**src/rtl/alu_wide_sequencer.sv**
```systemverilog
// Splits one WORDS*8-bit request into byte operations on the 8-bit registered ALU,
// chaining carry LSB-first, and returns the assembled result over a valid/ready channel.
module alu_wide_sequencer #(
  parameter int unsigned WORDS = 4
) (
  input  logic                 clk,
  input  logic                 rst_n,
  input  logic                 req_valid,
  output logic                 req_ready,
  input  logic [2:0]           req_op,
  input  logic [8*WORDS-1:0]   req_a,
  input  logic [8*WORDS-1:0]   req_b,
  input  logic                 req_carry_in,
  output logic                 rsp_valid,
  input  logic                 rsp_ready,
  output logic [8*WORDS-1:0]   rsp_y,
  output logic                 rsp_carry,
  output logic                 rsp_zero,
  output logic                 rsp_negative,
  output logic                 rsp_err,
  output logic                 alu_en,
  output logic [2:0]           alu_op,
  output logic [7:0]           alu_a,
  output logic [7:0]           alu_b,
  output logic                 alu_carry_in,
  output logic                 alu_sat_enable,
  output logic [1:0]           alu_cmp_mode,
  output logic [2:0]           alu_shift_amt,
  input  logic [7:0]           alu_y,
  input  logic                 alu_carry_out,
  input  logic                 alu_zero,
  input  logic                 alu_negative
);

  localparam int unsigned W  = 8 * WORDS;
  localparam int unsigned KW = $clog2(WORDS);

  localparam logic [2:0] OP_ADD = 3'd0;
  localparam logic [2:0] OP_SUB = 3'd1;
  localparam logic [2:0] OP_XOR = 3'd4;

  typedef enum logic [1:0] {
    S_IDLE,
    S_ISSUE,
    S_CAPTURE,
    S_RESP
  } state_e;

  state_e          state_q, state_d;
  logic [2:0]      op_q, op_d;
  logic [W-1:0]    a_q, a_d;
  logic [W-1:0]    b_q, b_d;
  logic            cin_q, cin_d;
  logic            chain_q, chain_d;
  logic [KW-1:0]   k_q, k_d;

  logic            req_ready_q, req_ready_d;
  logic            rsp_valid_q, rsp_valid_d;
  logic [W-1:0]    rsp_y_q, rsp_y_d;
  logic            rsp_carry_q, rsp_carry_d;
  logic            rsp_zero_q, rsp_zero_d;
  logic            rsp_negative_q, rsp_negative_d;
  logic            rsp_err_q, rsp_err_d;

  logic            alu_en_q, alu_en_d;
  logic [2:0]      alu_op_q, alu_op_d;
  logic [7:0]      alu_a_q, alu_a_d;
  logic [7:0]      alu_b_q, alu_b_d;
  logic            alu_cin_q, alu_cin_d;

  // State and datapath registers
  always_ff @(posedge clk or negedge rst_n) begin
    if (!rst_n) begin
      state_q        <= S_IDLE;
      op_q           <= 3'd0;
      a_q            <= '0;
      b_q            <= '0;
      cin_q          <= 1'b0;
      chain_q        <= 1'b0;
      k_q            <= '0;
      req_ready_q    <= 1'b1;
      rsp_valid_q    <= 1'b0;
      rsp_y_q        <= '0;
      rsp_carry_q    <= 1'b0;
      rsp_zero_q     <= 1'b1;
      rsp_negative_q <= 1'b0;
      rsp_err_q      <= 1'b0;
      alu_en_q       <= 1'b0;
      alu_op_q       <= 3'd0;
      alu_a_q        <= 8'd0;
      alu_b_q        <= 8'd0;
      alu_cin_q      <= 1'b0;
    end else begin
      state_q        <= state_d;
      op_q           <= op_d;
      a_q            <= a_d;
      b_q            <= b_d;
      cin_q          <= cin_d;
      chain_q        <= chain_d;
      k_q            <= k_d;
      req_ready_q    <= req_ready_d;
      rsp_valid_q    <= rsp_valid_d;
      rsp_y_q        <= rsp_y_d;
      rsp_carry_q    <= rsp_carry_d;
      rsp_zero_q     <= rsp_zero_d;
      rsp_negative_q <= rsp_negative_d;
      rsp_err_q      <= rsp_err_d;
      alu_en_q       <= alu_en_d;
      alu_op_q       <= alu_op_d;
      alu_a_q        <= alu_a_d;
      alu_b_q        <= alu_b_d;
      alu_cin_q      <= alu_cin_d;
    end
  end

  // Next-state, result assembly and registered ALU drive
  always_comb begin
    state_d        = state_q;
    op_d           = op_q;
    a_d            = a_q;
    b_d            = b_q;
    cin_d          = cin_q;
    chain_d        = chain_q;
    k_d            = k_q;
    rsp_y_d        = rsp_y_q;
    rsp_carry_d    = rsp_carry_q;
    rsp_zero_d     = rsp_zero_q;
    rsp_negative_d = rsp_negative_q;
    rsp_err_d      = rsp_err_q;
    alu_en_d       = 1'b0;
    alu_op_d       = 3'd0;
    alu_a_d        = 8'd0;
    alu_b_d        = 8'd0;
    alu_cin_d      = 1'b0;

    case (state_q)
      S_IDLE: begin
        if (req_valid) begin
          op_d           = req_op;
          a_d            = req_a;
          b_d            = req_b;
          cin_d          = req_carry_in;
          chain_d        = 1'b0;
          k_d            = '0;
          rsp_y_d        = '0;
          rsp_carry_d    = 1'b0;
          rsp_zero_d     = 1'b1;
          rsp_negative_d = 1'b0;
          rsp_err_d      = (req_op > OP_XOR);
          state_d        = (req_op > OP_XOR) ? S_RESP : S_ISSUE;
        end
      end
      S_ISSUE: begin
        state_d = S_CAPTURE;
      end
      S_CAPTURE: begin
        rsp_y_d[8*k_q +: 8] = alu_y;
        rsp_zero_d          = rsp_zero_q & alu_zero;
        chain_d             = alu_carry_out;
        if (k_q == KW'(WORDS - 1)) begin
          rsp_negative_d = alu_negative;
          rsp_carry_d    = ((op_q == OP_ADD) || (op_q == OP_SUB)) ? alu_carry_out : 1'b0;
          state_d        = S_RESP;
        end else begin
          k_d     = k_q + KW'(1);
          state_d = S_ISSUE;
        end
      end
      S_RESP: begin
        if (rsp_valid_q && rsp_ready) begin
          state_d = S_IDLE;
        end
      end
      default: begin
        state_d = S_IDLE;
      end
    endcase

    // An error response spends one cycle in RESP before rsp_valid rises
    req_ready_d = (state_d == S_IDLE);
    rsp_valid_d = (state_d == S_RESP) && (state_q != S_IDLE);

    if (state_d == S_ISSUE) begin
      alu_en_d = 1'b1;
      alu_a_d  = a_d[8*k_d +: 8];
      alu_b_d  = b_d[8*k_d +: 8];
      case (op_d)
        OP_ADD: begin
          alu_op_d  = OP_ADD;
          alu_cin_d = (k_d == '0) ? cin_d : chain_d;
        end
        OP_SUB: begin
          // Upper bytes add ~b with the not-borrow chain
          if (k_d == '0) begin
            alu_op_d  = OP_SUB;
            alu_cin_d = 1'b0;
          end else begin
            alu_op_d  = OP_ADD;
            alu_b_d   = ~b_d[8*k_d +: 8];
            alu_cin_d = chain_d;
          end
        end
        default: begin
          alu_op_d  = op_d;
          alu_cin_d = 1'b0;
        end
      endcase
    end
  end

  assign req_ready      = req_ready_q;
  assign rsp_valid      = rsp_valid_q;
  assign rsp_y          = rsp_y_q;
  assign rsp_carry      = rsp_carry_q;
  assign rsp_zero       = rsp_zero_q;
  assign rsp_negative   = rsp_negative_q;
  assign rsp_err        = rsp_err_q;
  assign alu_en         = alu_en_q;
  assign alu_op         = alu_op_q;
  assign alu_a          = alu_a_q;
  assign alu_b          = alu_b_q;
  assign alu_carry_in   = alu_cin_q;
  assign alu_sat_enable = 1'b0;
  assign alu_cmp_mode   = 2'd0;
  assign alu_shift_amt  = 3'd0;

endmodule
```
**config.mk**
```make
export PLATFORM = asap7
export DESIGN_NAME = alu_wide_sequencer
export DESIGN_NICKNAME = d
export VERILOG_FILES = /design/src/rtl/alu_wide_sequencer.sv
export SDC_FILE = /design/constraint.sdc
export NUM_CORES = 1
export LEC_CHECK = 0
export BUFFER_PORTS_ARGS = -buffer_cell BUFx2_ASAP7_75t_R
export CAP_MARGIN = 10
export CORE_ASPECT_RATIO = 0.8
export CORE_MARGIN = 0.5
export CORE_UTILIZATION = 56
export CORNER = TC
export CTS_CLUSTER_DIAMETER = 5
export DETAILED_ROUTE_END_ITERATION = 8
export PLACE_DENSITY = 0.88
export SYNTH_ARGS = -nofsm -noshare
export SYNTH_HDL_FRONTEND = slang
export SYNTH_SLANG_ARGS = --single-unit
export TNS_END_PERCENT = 50
```
**constraint.sdc**
```tcl
# times in ps, capacitances in fF
create_clock -name clk -period 430 [get_ports clk]
set_clock_uncertainty 10 [all_clocks]
set_input_delay 86 -clock clk [delete_from_list [all_inputs] [get_ports clk]]
set_output_delay 86 -clock clk [all_outputs]
set_load 2 [all_outputs]
```
---- Yosys cells after proc, flatten, opt, wreduce, memory -nomap -nowiden ----
Index checks and enable logic that the tools add are counted.
storage, ports and cells
  bits in latches ......................... 0
  ROM bits ................................ 0
  memories kept ........................... 0
  flip-flop bits (word level) ............. 132
  bits of input ports ..................... 83
  output and inout port bits .............. 65
  RAM bits ................................ 0
cells by class
  bitwise logic cells ..................... 2
  add/sub/neg operators ................... 2
  mux-type cells .......................... 41
  order comparisons ....................... 1
  shift operators ......................... 4
  div/mod/pow operators ................... 0
  equality and inequality tests ........... 10
  reductions and logical operators ........ 13
  multiply operators ...................... 0
operators with widths
  kind                     number
  $mux 32                  5
  $pmux 32 s2              1
  $shiftx 32x6->8          2
  $neg 5->34               1
  $shift 8x34->32 const A  1
  $shiftx 8x34->32         1
  $bwmux 32                1
  $mux 8                   4
  $mux 1                   13
  $mux 2                   6
  $pmux 1 s2               5
  $mux 3                   3
  $eq 2x2->1 const B       4
  $not 8->8                1
  $pmux 2 s4               1
  $eq 3x1->1 const B       2
  $logic_not 2->1          3
  $logic_not 3->1          2
  $pmux 3 s2               1
  $eq 2x1->1 const B       2
  $ne 2x2->1 const B       2
  $pmux 2 s2               1
  $reduce_and 2->1         2
  $reduce_bool 2->1        2
  other kinds (6)          7

---- Depth between registers and ports, before layout ----
Gate-level depths: netlist (run 1).
  depth after elaboration ................. 8
  gate-level depth with buffers ........... 11
  gate-level depth less buffers ........... 8

---- Least setup slack after synthesis (run 1) ----
OpenSTA, ideal clock, no wires.
  path type ............................... input-to-reg
  from .................................... input port req_valid
  to ...................................... register rsp_y_q[19], in the netlist rsp_y[19]
  path slack .............................. 54.4 ps
  buffers on the path ..................... 5
  arrival ................................. 346.7 ps
  library setup time ...................... 18.9 ps
  required time ........................... 401.1 ps
  stages .................................. 8
  path through ............................ BUFx2 -> NAND3x1 -> BUFx2 -> BUFx2 -> BUFx2 -> BUFx3 -> AO32x1 -> OA21x2
on the way
  cells in the longest elaborated chain, start to end .. 2
ends and longest elaborated chain
  element                            line  RTL
  start: declaration                 8     input logic req_valid,
  $ne 2x2->1 (no source line)        n/a
  $reduce_and 2->1 (no source line)  n/a
  end signal: assignment             103   rsp_y_q <= rsp_y_d;
  end: declaration                   59    logic [W-1:0] rsp_y_q, rsp_y_d;
No other way between the ends.
A chain may end at the register's enable or synchronous reset.

---- Worst setup path after layout (run 1) ----
  from .................................... register state_q[1]
  to ...................................... register alu_a_q[5], in the netlist alu_a[5]
on the way
  cells in the longest elaborated chain, start to end .. 4
ends and longest elaborated chain
  element                   line  RTL
  start: declaration        49    state_e state_q, state_d;
  start signal: assignment  94    state_q <= state_d;
  $logic_not 2->1           136   case (state_q)
  $mux 32                   136
  via a_d[21]               51    logic [W-1:0] a_q, a_d;
  $shiftx 32x6->8           185   alu_a_d = a_d[8*k_d +: 8];
  $mux 8                    183   if (state_d == S_ISSUE) begin
  via alu_a_d[5]            67    logic [7:0] alu_a_q, alu_a_d;
  end signal: assignment    110   alu_a_q <= alu_a_d;
  end: declaration          67
The timed path passes the listed nets, and every way through them passes these cells.

==> results of run 1 <==
cells in the mapped netlist, drive strengths merged:
cell type  count  area [um^2]
DFFASRHQN    132        50.04
NAND2         86        7.523
INV           84        3.776
OA21          74        7.552
BUF           46        3.805
AND2          27        2.595
AO21          27        2.362
AO22          17        2.231
AO221         16        2.333
OR3           11       0.9623
AND3           9       0.7873
AO32           9        1.050
AOI211         9        1.575
NOR2           9       0.8456
OA211          9        1.050
AO33           8        1.166
XNOR2          8        1.356
AOI21          3       0.3499
AND4           1       0.1021
NAND3          1       0.1604
OAI21          1       0.1166
OR2            1      0.08748
TIEHI          1      0.04374
TIELO          1      0.04374
worst max-delay path by stage:
stage,endpoint,slack (ps),cells past startpoint
global placement,alu_a[6]$_DFF_PN0_,33,9
CTS,alu_b[7]$_DFF_PN0_,25,8
floorplan,rsp_y[19]$_DFFE_PN0P_,54,8
global route,alu_b[7]$_DFF_PN0_,13,8
detailed placement,alu_a[4]$_DFF_PN0_,25,9
finish,alu_a[5]$_DFF_PN0_,11,8
metal layers:
layer	wire [um]	GRT usage, %	up-vias
M7	0	0	-
M6	0	0	0
M5	63	2.864	2
M4	322	5.127	126
M3	860	21.87	689
M2	607	30.90	3489
M1	-	-	2339
flip-flops by register name (all words and copies together) (netlist names):
name and count:
req_ready 1, alu_op 3, a_q 32, rsp_carry 1, rsp_y 32, cin_q 1, rsp_valid 1, chain_q 1
rsp_err 1, k_q 2, b_q 32, rsp_zero 1, op_q 3, alu_en 1, state_q 2, rsp_negative 1
alu_b 8, alu_carry_in 1, alu_a 8
cell usage in the layout (no fill, tap or decap), types with 4 or more instances in the layout:
cell type / instances
BUFx2: 140
DFFASRHQNx1: 132
TIEHIx1: 132
NAND2x1: 86
INVx1: 80
OA21x2: 74
AO21x1: 27
AND2x2: 23
BUFx10: 21
AO22x1: 17
AO221x1: 16
OR3x1: 11
BUFx3: 11
AO32x1: 9
AND3x1: 9
AOI211x1: 9
OA211x2: 9
NOR2x1: 8
AO33x2: 8
BUFx8: 7
TIELOx1: 6
XNOR2x1: 5
AND2x4: 4
critical path: cells and delay by family, from the launching register on:
| kind | cells | cell delay [ps] |
|---|---|---|
| AOI/OAI and AO/OA | 3 | 87 |
| buffers and inverters | 2 | 91 |
| DFF | 1 | 92 |
| and+or+nand+nor | 3 | 105 |
stage by stage:
step / area [um^2] / instances / setup WS (ps) / util [%] / total power, uW
finish: 114.1 / 952 / 10.97 / 70.61 / 2008
global route: 114.1 / 952 / 13.32 / 70.61 / 2067
CTS: 114.1 / 952 / 25.33 / 70.61 / 2002
detailed placement: 108.4 / 920 / 25.37 / 67.06 / 1604
global placement: 108.4 / 920 / 32.76 / 67.06 / 1590
floorplan: 97.86 / 726 / 54.41 / - / 1463
cells by family (layout without fill, tap and decap cells):
group                  count (synthesis)  after routing  share of synthesized area (%)
AND/OR/NAND/NOR                      145            145                          14.21
buffers and inverters                130            272                          8.249
AO/OA/AOI/OAI                        173            173                          21.53
flip-flops                           132            132                          54.44
XOR/XNOR                               8              8                          1.475
other                                  2            138                        0.09518
final cells by class:
cell class              count  area [um^2]
repair buffers            156        11.91
clock buffers              28        5.409
well taps                  84        2.449
tie cells                 138        6.036
fillers                   794        47.52
flip-flops and latches    132        50.04
clock inverters             4       0.3208
multi-input cells         326        34.20
inverters                  84        3.776
power by group through the flow:
stage / registers, uW / logic, uW / clock network [uW]
2_1_floorplan: 626 / 837 / 0
6_report: 635 / 973 / 400
3_3_place_gp: 639 / 951 / 0
3_5_place_dp: 640 / 964 / 0
4_1_cts: 634 / 968 / 400
5_1_grt: 641 / 1010 / 412
==> results.json, run 1 <==
{
  "via_count": 6645,
  "grt_pass1_vias": 5901,
  "grt_overflow_total": 0,
  "crit_fanout": 52,
  "ioPinCount": 148,
  "hold_class": "in2async",
  "finalNetCount": 938,
  "drt_iter0_markers": 232,
  "track_usage_pct": 12.17,
  "internal-power_uw": 1306,
  "synth.avg_cell_area_um2": 0.1558,
  "timing.rr.start": "state_q[1]$_DFF_PN0_",
  "drv_cap": 0,
  "clk_latency_ps": 84,
  "p_clk_share_pct": 19.9,
  "io_buffers": 141,
  "netlist_area_um2": 91.91,
  "vias_per_cell": 6.980,
  "p_per_area_nw_per_um2": 17590,
  "rr_endpoint": "alu_a[5]$_DFF_PN0_",
  "slowest_delay_ps": 92,
  "p_sw_share_pct": 34.97,
  "first_pass_iters": 4,
  "ys_types": 33,
  "switchingPower_uw": 702.3,
  "die_width_um": 15.32,
  "ff2ff_path_depth": 8,
  "synthToLayoutAreaGrowth_pct": 24.19,
  "setup_viol": 0,
  "combPwrFrac_pct": 48.5,
  "tns_ps": 0,
  "postCtsResizedCells": 0,
  "seq_area_frac_synth_pct": 54.44,
  "gp_congestion": 0.5688,
  "ant_nets": 0,
  "finalCriticalPeriod_ps": 419.0,
  "numCtsBuffers": 17,
  "fin_crit_sh_pct": 97.45,
  "num_rows": 42,
  "clock_tree.root_cell": "BUFx4",
  "routedWlPerCell_um": 1.947,
  "grt_max_degree": 72,
  "numClockSinks": 132,
  "coreArea_um2": 161.7,
  "r2r_setup_slack_ps": 11,
  "whs_ps": 10.98,
  "max_freq_mhz": 2386,
  "start_util_pct": 56.85,
  "cts_setup_buffers": 0,
  "required_ps": 495,
  "drive_gt1_share_pct": 36.29,
  "ys_ff_latch": 132,
  "route.detailed.drc": 0,
  "clk_path_buf_depth": 2,
  "die-area_um2": 190.9,
  "place_hpwl_um": 1338,
  "cts_tree": "done",
  "crit_path_end_kind": "flop",
  "clkTransAtPathRegs_ps": 14,
  "wirelength_um": 1854,
  "max_slew.worst_pin.slew_ps": 226.6,
  "ir_drop_v": 0.007146,
  "cts-htree-levels": 4,
  "path_cells": "NAND3x1 -> BUFx6f -> BUFx10 -> NAND2x1 -> OA21x2 -> AND2x2 -> AO221x1 -> OA211x2",
  "status": "finished, final reports clean",
  "hold_violations": 0,
  "insertedDiodeCount": 0,
  "grt_pass1_wl_um": 2880,
  "relSlewSlack_pct": 29.20,
  "die_y_um": 12.46,
  "startpoint": "state_q[1]$_DFF_PN0_",
  "worstSetupStartpointType": "flop",
  "postCtsHoldBufs": 0,
  "yosysWarningCount": 1,
  "path_class": "reg2reg",
  "p_leak_uw": 0.07564,
  "drv_slew": 0,
  "rsz0062_at_grt": "no",
  "synth_cells": 590,
  "worstPathArrival_ps": 484,
  "p_seq_share_pct": 31.6,
  "critical_path.slowest_cell": "DFFASRHQNx1"
}
No activity file was read; power rests on OpenSTA's default activity.
==> run 2, diff against run 1 <==
--- a/config.mk
+++ b/config.mk
@@ -9,11 +9,11 @@
 export CAP_MARGIN = 10
 export CORE_ASPECT_RATIO = 0.8
 export CORE_MARGIN = 0.5
-export CORE_UTILIZATION = 56
+export CORE_UTILIZATION = 40
 export CORNER = TC
 export CTS_CLUSTER_DIAMETER = 5
 export DETAILED_ROUTE_END_ITERATION = 8
-export PLACE_DENSITY = 0.88
+export PLACE_DENSITY_LB_ADDON = 0.12
 export SYNTH_ARGS = -nofsm -noshare
 export SYNTH_HDL_FRONTEND = slang
 export SYNTH_SLANG_ARGS = --single-unit
==> run 2 against run 1 <==
Against the previous run: die area rose by 37%; register-to-register slack better by 27 ps; clock-buffer cell count decreased by 8; setup slack better by 27 ps; critical path type unchanged; critical endpoint is now alu_b[0]$_DFF_PN0_.
==> results.json, run 2 (synthesis results as in run 1) <==
{
  "whs_ps": 12.23,
  "drv_slew": 0,
  "p_leak_uw": 0.07462,
  "max_slew.worst_pin.slew_ps": 236.8,
  "tns_ps": 0,
  "grt_max_degree": 67,
  "crit_fanout": 53,
  "path_buf_inv": 2,
  "io_buffers": 141,
  "numClockSinks": 132,
  "via_count": 6555,
  "dp_slack_ps": 53.39,
  "ant_nets": 0,
  "cp-endpoint": "alu_b[0]$_DFF_PN0_",
  "setup_viol": 0,
  "hold_violations": 0,
  "synthToLayoutAreaGrowth_pct": 24.54,
  "track_usage_pct": 9.754,
  "grt_pass1_wl_um": 3177,
  "crit_path_end_kind": "flop",
  "fin_crit_sh_pct": 91.06,
  "coreArea_um2": 228.2,
  "final_common_cell": "BUFx2",
  "vias_per_cell": 6.758,
  "clk_latency_ps": 85,
  "start_util_pct": 40.28,
  "startpoint": "state_q[0]$_DFF_PN0_",
  "cts-htree-levels": 4,
  "first_pass_iters": 3,
  "slowest_delay_ps": 72,
  "hold_class": "in2async",
  "relSlewSlack_pct": 26.00,
  "timing.rr.start": "state_q[0]$_DFF_PN0_",
  "max_freq_mhz": 2554,
  "r2r_setup_slack_ps": 38,
  "required_ps": 482,
  "wirelength_um": 2040,
  "ioPinCount": 148,
  "path_cells": "BUFx3 -> NAND3x1 -> BUFx6f -> NAND2x1 -> AOI211x1 -> AO221x1 -> AO33x2 -> XNOR2x2 -> AND2x2",
  "worstSetupStartpointType": "flop",
  "route.detailed.drc": 0,
  "ir_drop_v": 0.005377,
  "place_hpwl_um": 1422,
  "fin_ws_ps": 38.45,
  "p_per_area_nw_per_um2": 17270,
  "clock_tree.root_cell": "BUFx4",
  "die_y_um": 14.56,
  "die-area_um2": 261.3,
  "rsz0062_at_grt": "no",
  "routedWlPerCell_um": 2.103,
  "wl_m2_um": 838,
  "cp_top_family": "compound AO/OA/AOI/OAI gates",
  "ff2ff_path_depth": 9,
  "postCtsResizedCells": 0,
  "postCtsHoldBufs": 0,
  "critical_path.slowest_cell": "DFFASRHQNx1",
  "clk_path_buf_depth": 2,
  "num_rows": 50,
  "worstPathArrival_ps": 444,
  "die_width_um": 17.95,
  "gp_congestion": 0.5567,
  "rr_endpoint": "alu_b[0]$_DFF_PN0_",
  "numCtsBuffers": 17,
  "cts_tree": "done",
  "cts_setup_buffers": 0,
  "grt_overflow_total": 0,
  "drt_iter0_markers": 140,
  "drv_cap": 0,
  "finish.utilization_pct": 50.17,
  "path_depth": 9,
  "wl_m4_um": 180,
  "path_class": "reg2reg",
  "m3_length_um": 925,
  "clkTransAtPathRegs_ps": 15,
  "finalNetCount": 940,
  "insertedDiodeCount": 0,
  "finalCriticalPeriod_ps": 391.5,
  "grt_pass1_vias": 6289,
  "layout_common_cells": "BUFx2, DFFASRHQNx1, TIEHIx1, NAND2x1, INVx1",
  "status": "finished, final reports clean",
  "drive_gt1_share_pct": 36.44
}
[run 2: cell count changes in the layout (fill, tap and decap cells not counted), sizes merged]
cell,previous run,this run
CKINVDC,0,2
BUF,184,178
INV,88,94
[run 2: where the power goes]
group	switching, uW	internal, uW	total (uW)
clock	162	199	361
sequential	63.2	562	625
combinational	501	490	991
total	726	1250	1980
[run 2: worst min-delay path by stage]
stage                                to  slack (ps)
2_1_floorplan       req_ready$_DFF_PN1_          49
3_3_place_gp          a_q[19]$_DFF_PN0_          57
3_5_place_dp          a_q[18]$_DFF_PN0_          57
4_1_cts        rsp_negative$_DFFE_PN0P_          11
5_1_grt               a_q[12]$_DFF_PN0_           8
6_report               b_q[7]$_DFF_PN0_          12
[run 2: area by class of cell]
cell class / count / area (um^2)
sequential: 132 / 50.04
clock buffer: 20 / 3.849
inverter: 84 / 3.776
clock inverter: 12 / 1.560
timing repair buffer: 158 / 12.09
fill: 1242 / 113.7
tie: 138 / 6.036
multi-input combinational: 326 / 34.20
tap: 100 / 2.916
[run 2: per-stage QoR]
| stage | area [um^2] | instances | total power (uW) |
|---|---|---|---|
| after floorplan | 97.86 | 726 | 1463 |
| after global placement | 109.1 | 938 | 1611 |
| after detailed placement | 109.1 | 938 | 1619 |
| after CTS | 114.5 | 970 | 1983 |
| after global routing | 114.5 | 970 | 2049 |
| final | 114.5 | 970 | 1977 |
[run 2: worst reg2reg max path, stage delays in order (launching register included)]
cell and delay, ps:
DFFASRHQNx1 72, BUFx3 35, NAND3x1 18, BUFx6f 31, NAND2x1 69, AOI211x1 16, AO221x1 34, AO33x2 38
XNOR2x2 29, AND2x2 19
[run 2: layer usage]
| layer | track usage, % | share of wire (%) |
|---|---|---|
| M3 | 18.10 | 45 |
| M4 | 2.738 | 8.8 |
| M2 | 24.04 | 41 |
| M6 | 0 | 0 |
| M5 | 3.400 | 4.7 |
| M7 | 0 | 0 |
